`src/rtl/cacheline_adaptor_if.sv`:
```
// Bundle of arbiter-side line signals and memory-side burst signals for the cache line adaptor.
// The slave modport is the adaptor's view; master is the view of whatever drives it.
interface cacheline_adaptor_if;
   logic [255:0] line_i;
   logic [255:0] line_o;
   logic [31:0]  address_i;
   logic         read_i;
   logic         write_i;
   logic         resp_o;
   logic [63:0]  burst_i;
   logic [63:0]  burst_o;
   logic [31:0]  address_o;
   logic         read_o;
   logic         write_o;
   logic         resp_i;

   modport slave (
      input  line_i, address_i, read_i, write_i, burst_i, resp_i,
      output line_o, resp_o, burst_o, address_o, read_o, write_o
   );

   modport master (
      output line_i, address_i, read_i, write_i, burst_i, resp_i,
      input  line_o, resp_o, burst_o, address_o, read_o, write_o
   );
endinterface

```
`src/rtl/cacheline_adaptor.sv`:
```
// Converts 256-bit line reads/writes into four 64-bit memory beats, lowest beat first.
// Define ADAPTOR_FAST_RESP_EN to respond on the fourth beat instead of a separate DONE cycle.
module cacheline_adaptor (
   input logic              clk,
   input logic              rst,
   cacheline_adaptor_if.slave bus
);

   typedef enum logic [1:0] {IDLE, READ, WRITE, DONE} state_t;

   state_t       state, state_n;
   logic [1:0]   cnt, cnt_n;
   logic [31:0]  addr;
   logic [255:0] data;
   logic [255:0] line_q;
   logic [63:0]  cur_beat;
   logic         start_rd, start_wr, beat, last_beat, hold;

   always_ff @(posedge clk or posedge rst) begin
      if (rst) begin
         state <= IDLE;
         cnt   <= 2'd0;
      end else begin
         state <= state_n;
         cnt   <= cnt_n;
      end
   end

   always_comb begin
      state_n   = state;
      cnt_n     = cnt;
      start_rd  = 1'b0;
      start_wr  = 1'b0;
      beat      = 1'b0;
      last_beat = 1'b0;
      case (state)
         IDLE: begin
            // A write wins when both requests are raised together
            if (!hold) begin
               if (bus.write_i) begin
                  state_n  = WRITE;
                  start_wr = 1'b1;
                  cnt_n    = 2'd0;
               end else if (bus.read_i) begin
                  state_n  = READ;
                  start_rd = 1'b1;
                  cnt_n    = 2'd0;
               end
            end
         end
         READ, WRITE: begin
            if (bus.resp_i) begin
               beat  = 1'b1;
               cnt_n = cnt + 2'd1;
               if (cnt == 2'd3) begin
                  last_beat = 1'b1;
`ifdef ADAPTOR_FAST_RESP_EN
                  state_n = IDLE;
`else
                  state_n = DONE;
`endif
               end
            end
         end
         DONE: state_n = IDLE;
         default: state_n = IDLE;
      endcase
   end

   always_comb begin
      cur_beat = data[{cnt, 6'd0} +: 64];
   end

`ifdef ADAPTOR_FAST_RESP_EN
   // Blocks new requests for the IDLE cycle right after a fast response
   always_ff @(posedge clk or posedge rst) begin
      if (rst) begin
         hold <= 1'b0;
      end else begin
         hold <= last_beat;
      end
   end
`else
   assign hold = 1'b0;
`endif

   // The data register holds the write line, or the read line being assembled
   always_ff @(posedge clk or posedge rst) begin
      if (rst) begin
         addr   <= 32'd0;
         data   <= 256'd0;
         line_q <= 256'd0;
      end else begin
         if (start_rd || start_wr) begin
            addr <= {bus.address_i[31:5], 5'd0};
         end
         if (start_wr) begin
            data <= bus.line_i;
         end
         if (state == READ && beat) begin
            data[{cnt, 6'd0} +: 64] <= bus.burst_i;
            if (last_beat) begin
               line_q <= {bus.burst_i, data[191:0]};
            end
         end
      end
   end

   always_comb begin
      bus.address_o = (state == READ || state == WRITE) ? addr : 32'd0;
      bus.read_o    = (state == READ);
      bus.write_o   = (state == WRITE);
      bus.burst_o   = (state == WRITE) ? cur_beat : 64'd0;
`ifdef ADAPTOR_FAST_RESP_EN
      bus.resp_o    = last_beat;
      bus.line_o    = (last_beat && state == READ) ? {bus.burst_i, data[191:0]} : line_q;
`else
      bus.resp_o    = (state == DONE);
      bus.line_o    = line_q;
`endif
   end

endmodule

```
`src/flat_wrapper.sv`:
```
// flat-port wrapper written by rule: the top's interface ports become plain ports
module cacheline_adaptor_flat 
  (clk, rst, bus_line_i, bus_address_i, bus_read_i, bus_write_i, bus_burst_i, bus_resp_i, bus_line_o, bus_resp_o, bus_burst_o, bus_address_o, bus_read_o, bus_write_o);
  cacheline_adaptor_if bus_i ();
  input logic clk;
  input logic rst;
  input wire logic [$bits(bus_i.line_i)-1:0] bus_line_i;
  input wire logic [$bits(bus_i.address_i)-1:0] bus_address_i;
  input wire logic [$bits(bus_i.read_i)-1:0] bus_read_i;
  input wire logic [$bits(bus_i.write_i)-1:0] bus_write_i;
  input wire logic [$bits(bus_i.burst_i)-1:0] bus_burst_i;
  input wire logic [$bits(bus_i.resp_i)-1:0] bus_resp_i;
  output wire logic [$bits(bus_i.line_o)-1:0] bus_line_o;
  output wire logic [$bits(bus_i.resp_o)-1:0] bus_resp_o;
  output wire logic [$bits(bus_i.burst_o)-1:0] bus_burst_o;
  output wire logic [$bits(bus_i.address_o)-1:0] bus_address_o;
  output wire logic [$bits(bus_i.read_o)-1:0] bus_read_o;
  output wire logic [$bits(bus_i.write_o)-1:0] bus_write_o;
  assign bus_i.line_i = bus_line_i;
  assign bus_i.address_i = bus_address_i;
  assign bus_i.read_i = bus_read_i;
  assign bus_i.write_i = bus_write_i;
  assign bus_i.burst_i = bus_burst_i;
  assign bus_i.resp_i = bus_resp_i;
  assign bus_line_o = bus_i.line_o;
  assign bus_resp_o = bus_i.resp_o;
  assign bus_burst_o = bus_i.burst_o;
  assign bus_address_o = bus_i.address_o;
  assign bus_read_o = bus_i.read_o;
  assign bus_write_o = bus_i.write_o;
  cacheline_adaptor u_core (.clk(clk), .rst(rst), .bus(bus_i));
endmodule
```
`config.mk`:
```
export PLATFORM = ihp-sg13g2
export DESIGN_NAME = cacheline_adaptor_flat
export DESIGN_NICKNAME = d
export VERILOG_FILES = /design/src/rtl/cacheline_adaptor_if.sv /design/src/rtl/cacheline_adaptor.sv /design/src/flat_wrapper.sv
export SDC_FILE = /design/constraint.sdc
export NUM_CORES = 1
export LEC_CHECK = 0
export BUFFER_PORTS_ARGS = -buffer_cell sg13g2_buf_2
export CORE_UTILIZATION = 40
export CTS_BUF_LIST = sg13g2_buf_8 sg13g2_buf_16
export DETAILED_ROUTE_END_ITERATION = 12
export PLACE_DENSITY = 0.72
export SYNTH_ARGS = -nofsm -noshare
export SYNTH_HDL_FRONTEND = slang
export SYNTH_SLANG_ARGS = --single-unit
```
`constraint.sdc`:
```
create_clock -name clk -period 10.8 [get_ports clk]
set_clock_uncertainty 0.2 [all_clocks]
set_input_delay 0.54 -clock clk [delete_from_list [all_inputs] [get_ports clk]]
set_output_delay 0.54 -clock clk [all_outputs]
set_load 0.005 [all_outputs]
```
==> results.md, run 1 <==
* Status: finished with violations
* Failing checks: fanout limit
* # diodes at 0
* Finished Layout Cells at 2902
* Layout area overhead at 28.0%
* Unique cell type count in the Yosys netlist at 25
* Startpoint type of the worst setup path: register
* Mapped cell area at 47400 sq um
* Antenna violations before repair at 0
* Vias in the first global route at 19300
* PostCTS Resize Cnt at 0
* Port bufs at 701
* First-pass GRT wire length at 166000 um
* Row Count at 90
* Final Setup Violations at 0
* Via density at 6.54
* CTS tree: done
* Maxcap violations at 0
* Flops & latches, synth at 543
* VDD IR max at 3030 uV
* Setup TNS at 0 ns
* Worst r2r src: u_core.state[0]$_DFFE_PP0P_
* Metal3 WL at 54400 um
* Max Clk Rate at 265 MHz
* Uppermost layer routed: Metal5
* Post-Place Worst Slack at 7.42 ns
* DPL Wire Length at 94700 um
* Max-fanout violation count at 1
* CP Max Fanout at 8
* Clk root buf: buf_16
* Share of cells above drive strength 1 at 0.276
* Wire length per cell at 42.4 um
* 1st-iter DRT viols at 1188
* GP Congestion at 0.613
* WP data required at 10.06 ns
* Post-synthesis area per instance at 26.5 sq um
* Min Tclk post-route at 3.77 ns
* Hold path start: u_core.data[100]$_DFF_PP0_
* Post-synth top flop: dfrbpq_1
* CTS sink count at 543
* Setup CP Type: reg2out
* Die area at 144000 sq um
* Nets@finish at 3248
* Placed inst area at 52100 sq um
* Worst skew pair latency at 0.34 ns
* Wl on Metal2 at 64800 um
* Slew HR at 0.679
* CTS Buf Count at 85
* Crit path from: u_core.cnt[0]$_DFFE_PP0P_
* Pins over their slew limit at 0
* Total Routing Usage GR at 0.102
* Worst-path clk slew at 0.03 ns
* Core ar. at 117000 sq um
* Worst setup EP type: output pin
* Die H at 379 um
* Routed vias at 19000
* Yosys warning count at 1
* Post-synthesis cell count at 1789
* DRC Markers at 0
* Starting Density at 0.405
* Worst hold margin at 0.0970 ns
* Largest net degree at the start of global routing at 17
* DR WL Metal4 at 3880 um
* Unrepaired setup endpoints after global routing: no
* Final Hold Vio Count at 0
* Clock Tree Buf Depth at 3
* Tightest Pin Transition at 0.806 ns
* Tapcells at 0
* Post-DRT Antenna Nets at 0
* Grt total ovfl at 0
* Dpl cells at 2550
* Routed WL at 123000 um
* H-Tree Depth at 4
* Tcrit/Tclk final at 0.349
* Die width at 379 um
* Sequential fraction of the synthesis area at 0.561
* P_leak at 4110 nW
* Power Total at 8.60 mW
* Post-route core utilization at 0.519
* Drt first pass iters at 5
* Io pins at 712
* Fin area at 60700 sq um
* Worst Hold Class: reg2reg
* Pwr Density at 142 nW/um^2
* CP Data Arrival Time at 3.03 ns
* Worst Slack Setup Final at 7.03 ns
## final timing paths
check | endpoint | cells past startpoint | slack (ns)
setup / recovery | bus_burst_o[28] | 8 | 7.03
hold / removal | u_core.bus.line_o[100]$_DFFE_PP0P_ | 1 | 0.1
setup reg to reg | u_core.data[94]$_DFF_PP0_ | 9 | 7.37
hold reg to reg | u_core.bus.line_o[100]$_DFFE_PP0P_ | 1 | 0.1
max in group asynchronous | u_core.data[61]$_DFF_PP0_ | 10 | 8.17
min in group asynchronous | u_core.bus.line_o[254]$_DFFE_PP0P_ | 2 | 0.33
## sequential cells by signal (all words and copies together), names as in the netlist
name	count
u_core.data	256
u_core.bus.line_o	256
u_core.state	2
u_core.cnt	2
u_core.addr	27
## kinds of logic after synthesis
kind of cell	Yosys count	share of synthesized area
other	1	0.000153
buffers and inverters	267	0.0818
flip-flops	543	0.561
multiplexers	731	0.307
XOR/XNOR	1	0.000306
AND/OR/NAND/NOR	112	0.0217
AO/OA/AOI/OAI	134	0.0280
## cell usage in the layout (no fill, tap or decap), drive strengths merged
cell / n
tielo: 5
nor2: 3
and2: 93
nand4: 2
mux4: 64
dlygate4sd3: 254
a22oi: 64
a21oi: 2
nand2: 4
inv: 70
mux2: 667
and4: 1
nor2b: 3
and3: 1
nor3: 3
dfrbpq: 543
buf: 1052
o21ai: 68
nand3b: 2
xor2: 1
## where the power goes
| part | internal (mW) | switching [mW] |
|---|---|---|
| clock network | 1.30 | 0.637 |
| logic | 1.46 | 0.896 |
| registers | 3.89 | 0.405 |
## Yosys cell counts (2+ instances only)
| cell type | number | area, sq um |
|---|---|---|
| mux2_1 | 667 | 12100 |
| dfrbpq_1 | 543 | 26600 |
| and2_1 | 93 | 844 |
| buf_1 | 78 | 566 |
| inv_1 | 69 | 376 |
| o21ai_1 | 68 | 617 |
| a22oi_1 | 64 | 694 |
| mux4_1 | 64 | 2440 |
| buf_8 | 42 | 991 |
| buf_16 | 32 | 1450 |
| buf_2 | 32 | 290 |
| buf_4 | 14 | 203 |
| nand2_1 | 3 | 21.8 |
| nor2_1 | 3 | 21.8 |
| nor3_1 | 3 | 27.2 |
| a21oi_1 | 2 | 18.1 |
| nand3b_1 | 2 | 25.4 |
| nand4_1 | 2 | 21.8 |
| nor2b_1 | 2 | 18.1 |
## worst max-delay path, stage by stage (launching register included)
cell and delay [ns]:
dfrbpq_1 0.23, buf_1 0.21, buf_1 0.35, buf_1 0.44, buf_1 0.43, buf_1 0.45, mux4_1 0.38, and2_1 0.11
buf_2 0.08
## metal layers
| layer | vias up | GRT usage |
|---|---|---|
| Metal1 | 9086 | - |
| Metal2 | 9416 | 0.245 |
| Metal3 | 474 | 0.168 |
| Metal4 | 2 | 0.00189 |
| Metal5 | - | 0 |
## what timing repair did
| item | in CTS | in global routing |
|---|---|---|
| hold buffers | 0 | 254 |
| hold endpoints to repair | 0 | 248 |
| setup buffers | 0 | 0 |
| setup endpoints to repair | 0 | 0 |
## final cells by class
cell class	instances	area (sq um)
flip-flops and latches	543	26600
fillers	5822	56200
clock inverters	1	5.44
inverters	69	376
clock buffers	97	4400
tie cells	5	36.3
multi-input cells	978	16900
repair buffers	1209	12400
Power figures use the tool's default switching activity.
==> run 2, diff against run 1 <==
- ABC_AREA: default -> 1
- PLACE_DENSITY: 0.72 -> 0.68
- clock period: 10.8 -> 3.7 ns (I/O delays scaled with it)
==> run 2 against run 1 <==
Effect of this change: the flow still finishes with violations (fanout limit); global-route usage increased by 1.9 points; cell count grew 58%; synthesized cell count increased by 81%; power increased to 3.0 times the previous value; first-iteration DRC count rose by 47%; critical endpoint is now u_core.data[209]$_DFF_PP0_; via count rose by 43%; routed wire length up 22%; combinational power rose to 3.0 times the previous value; largest power group unchanged; critical path depth increased by 3.
==> results.md, run 2 <==
* Yosys warning count at 1 (unchanged)
* DPL Wire Length at 115000 um (was 94700 um)
* Via density at 5.92 (was 6.54)
* Status: finished with violations (unchanged)
* Wire length per cell at 32.8 um (was 42.4 um)
* Clock Tree Buf Depth at 3 (unchanged)
* Unrepaired setup endpoints after global routing: no (unchanged)
* Antenna violations before repair at 0 (unchanged)
* Sw Pwr at 7.05 mW (was 1.94 mW)
* DRC Markers at 0 (unchanged)
* Nets@finish at 4933 (was 3248)
* Die H at 397 um (was 379 um)
* Layout area overhead at 29.1% (was 28.0%)
* CP Max Fanout at 8 (unchanged)
* Placed inst area at 57300 sq um (was 52100 sq um)
* Post-synthesis mux area share at 0.00937 (was 0.307)
* Share of cells above drive strength 1 at 0.256 (was 0.276)
* Seq pwr share at 0.500 (about the same)
* Worst Slack Setup Final at 0.882 ns (was 7.03 ns)
* Fill cells at 7140 (was 5822)
* Commonest cells in the netlist: 793 x nand2_1, 543 x dfrbpq_1, 283 x nor2b_1 (was 667 x mux2_1, 543 x dfrbpq_1, 93 x and2_1)
* Maxcap violations at 0 (unchanged)
* Vias in the first global route at 27200 (was 19300)
* CTS sink count at 543 (unchanged)
* Most frequent cell after synthesis: nand2_1 (was mux2_1)
* Max-fanout violation count at 1 (unchanged)
* Yosys top cell area share at 0.509 (was 0.561)
* Post-synth top flop: dfrbpq_1 (unchanged)
* Grt total ovfl at 0 (unchanged)
* H-Tree Depth at 4 (unchanged)
* Failing checks: fanout limit (unchanged)
* Starting Density at 0.403 (was 0.405)
* Routed vias at 27200 (was 19000)
* Port bufs at 701 (unchanged)
* Total Routing Usage GR at 0.120 (was 0.102)
* Combinational power share at 0.278 (was 0.274)
* Pint at 18.6 mW (was 6.65 mW)
* Slew HR at 0.755 (was 0.679)
* Mapped cell area at 52300 sq um (was 47400 sq um)
* First-pass GRT wire length at 217000 um (was 166000 um)
* 1st-iter DRT viols at 1746 (was 1188)
* Worst-path clk slew at 0.02 ns (was 0.03 ns)
* Dpl cells at 4134 (was 2550)
* Post-synthesis cell count at 3246 (was 1789)
* WP data required at 3.73 ns (was 10.06 ns)
* Flops & latches, synth at 543 (unchanged)
* Setup slack, reg-to-reg at 0.89 ns (was 7.37 ns)
* Core ar. at 130000 sq um (was 117000 sq um)
* Drt first pass iters at 5 (unchanged)
* PostCTS Resize Cnt at 0 (unchanged)
* Startpoint type of the worst setup path: input pin (was register)
* Tightest Pin Transition at 0.615 ns (was 0.806 ns)
* Die area at 157000 sq um (was 144000 sq um)
* Unique cell type count in the Yosys netlist at 25 (unchanged)
* Pwr Density at 381 nW/um^2 (was 142 nW/um^2)
* Routed WL at 151000 um (was 123000 um)
* CTS Buf Count at 85 (unchanged)
* Post-DRT Antenna Nets at 0 (unchanged)
* # diodes at 0 (unchanged)
* Net Sw Frac at 0.275 (was 0.225)
* Fin area at 67500 sq um (was 60700 sq um)
* Simple-Gate Fraction of Synth Area at 0.273 (was 0.0217)
* VDD IR max at 8980 uV (was 3030 uV)
* Leading area contributor after synthesis: dfrbpq_1 (unchanged)
* Largest net degree at the start of global routing at 17 (unchanged)
* Final Setup Violations at 0 (unchanged)
* Post-Place Worst Slack at 1.25 ns (was 7.42 ns)
* XOR/XNOR Fraction of Synth Area at 0.000555 (was 0.000306)
* CP Data Arrival Time at 2.84 ns (was 3.03 ns)
* Power Total at 25.7 mW (was 8.60 mW)
* P_leak at 4430 nW (was 4110 nW)
* Setup TNS at 0 ns (unchanged)
* Row Count at 95 (was 90)
* Worst skew pair latency at 0.35 ns (was 0.34 ns)
* Post-synthesis compound-gate area fraction at 0.0950 (was 0.0280)
* Top cells by area, synth: dfrbpq_1 51%, nand2_1 11%, nor2b_1 4.9% (was dfrbpq_1 56%, mux2_1 26%, mux4_1 5.1%)
* Sequential fraction of the synthesis area at 0.509 (was 0.561)
* Area occupied by multi-input gates at 19700 sq um (was 16900 sq um)
* Die width at 397 um (was 379 um)
* Setup CP Type: in2reg (was reg2out)
* Pins over their slew limit at 0 (unchanged)
* Min Tclk post-route at 2.82 ns
* Tcrit/Tclk final at 0.762
* Final Hold Vio Count at 0 (unchanged)
* Clk root buf: buf_16 (unchanged)
* Finished Layout Cells at 4587 (was 2902)
* Max Clk Rate at 355 MHz
* Clock share of power at 0.222 (was 0.226)
* Worst Hold Class: in2async (was reg2reg)
* Worst setup EP type: register (was output pin)
* Io pins at 712 (unchanged)
* Post-synthesis area per instance at 16.1 sq um (was 26.5 sq um)
* Post-CTS Setup Bufs at 0 (unchanged)
* Most common cell after layout, fill and taps aside: nand2_1 (was buf_2)
* GP Congestion at 0.625 (was 0.613)
* Register area at 26600 sq um (unchanged)
* Most frequent cells in the layout: 793 x nand2_1, 716 x buf_2, 543 x dfrbpq_1 (was 701 x buf_2, 667 x mux2_1, 543 x dfrbpq_1)
* Post-CTS Hold Fix Bufs at 354 (was 0)
* Tapcells at 0 (unchanged)
* Largest family of logic cells by synthesized area: simple AND/OR/NAND/NOR gates (was multiplexers)
* CTS tree: done (unchanged)
[run 2: cell types whose count changed after synthesis, moves of 66 or more]
cell | previous run | this run
nand2_1 | 3 | 793
mux2_1 | 667 | 27
nor2b_1 | 2 | 283
nor2_1 | 3 | 199
inv_1 | 69 | 262
o21ai_1 | 68 | 256
a21oi_2 | 0 | 164
nand3_1 | 0 | 137
nor2_2 | 0 | 132
nor3_1 | 3 | 128
and2_1 | 93 | 0
buf_1 | 78 | 12
[run 2: final timing paths]
| check | start | endpoint | cells past startpoint |
|---|---|---|---|
| setup / recovery | bus_resp_i | u_core.data[209]$_DFF_PP0_ | 11 |
| hold / removal | rst | u_core.data[176]$_DFF_PP0_ | 3 |
| setup reg to reg | u_core.state[1]$_DFFE_PP0P_ | u_core.data[209]$_DFF_PP0_ | 10 |
| hold reg to reg | u_core.data[111]$_DFF_PP0_ | u_core.data[111]$_DFF_PP0_ | 2 |
| max in group asynchronous | rst | u_core.bus.line_o[185]$_DFFE_PP0P_ | 7 |
| min in group clk | u_core.data[111]$_DFF_PP0_ | u_core.data[111]$_DFF_PP0_ | 2 |
[run 2: cell type report]
type	instances	area share
timing repair buffer	1467	0.226
tie	5	0.000538
clock inverter	1	0.0000807
multi-input combinational	2209	0.293
inverter	265	0.0216
clock buffer	97	0.0652
sequential	543	0.394
[run 2: per-layer routing]
layer / vias up / routed length (um) / GRT usage
Metal1: 13300 / - / -
Metal2: 12900 / 79000 / 0.304
Metal5: - / 84 / 0
Metal3: 934 / 64100 / 0.184
Metal4: 13 / 7400 / 0.00574
[run 2: per-stage QoR]
step	utilization	hold slack [ns]
floorplan	-	0.0647
CTS	0.520	0.0129
finish	0.521	0.0716
global placement	0.442	0.0752
detailed placement	0.442	0.0776
global route	0.521	0.0192
[run 2: kinds of logic after synthesis]
| group | after synthesis |
|---|---|
| and+or+nand+nor | 1731 |
| xor gates and xnor gates | 2 |
| buffers and inverters | 493 |
| muxes | 27 |
| AOI/OAI and AO/OA | 449 |
| DFF | 543 |
| other | 1 |
[run 2: power groups by stage]
stage | clock network [mW] | registers [mW] | logic, mW
after floorplan | 0 | 12.6 | 4.09
after global placement | 0 | 12.8 | 6.59
after detailed placement | 0 | 12.8 | 6.70
after CTS | 5.71 | 12.8 | 7.08
after global routing | 5.92 | 13.0 | 7.86
final | 5.71 | 12.8 | 7.13
[run 2: worst max-delay path, cell delays in order]
cell and delay (ns):
dlygate4sd3_1 0.36, buf_2 0.11, nand3_1 0.13, nor2_2 0.35
buf_1 0.31, buf_1 0.26, buf_1 0.24, a21oi_2 0.09
dlygate4sd3_1 0.40, nand2_1 0.04, dlygate4sd3_1 0.37
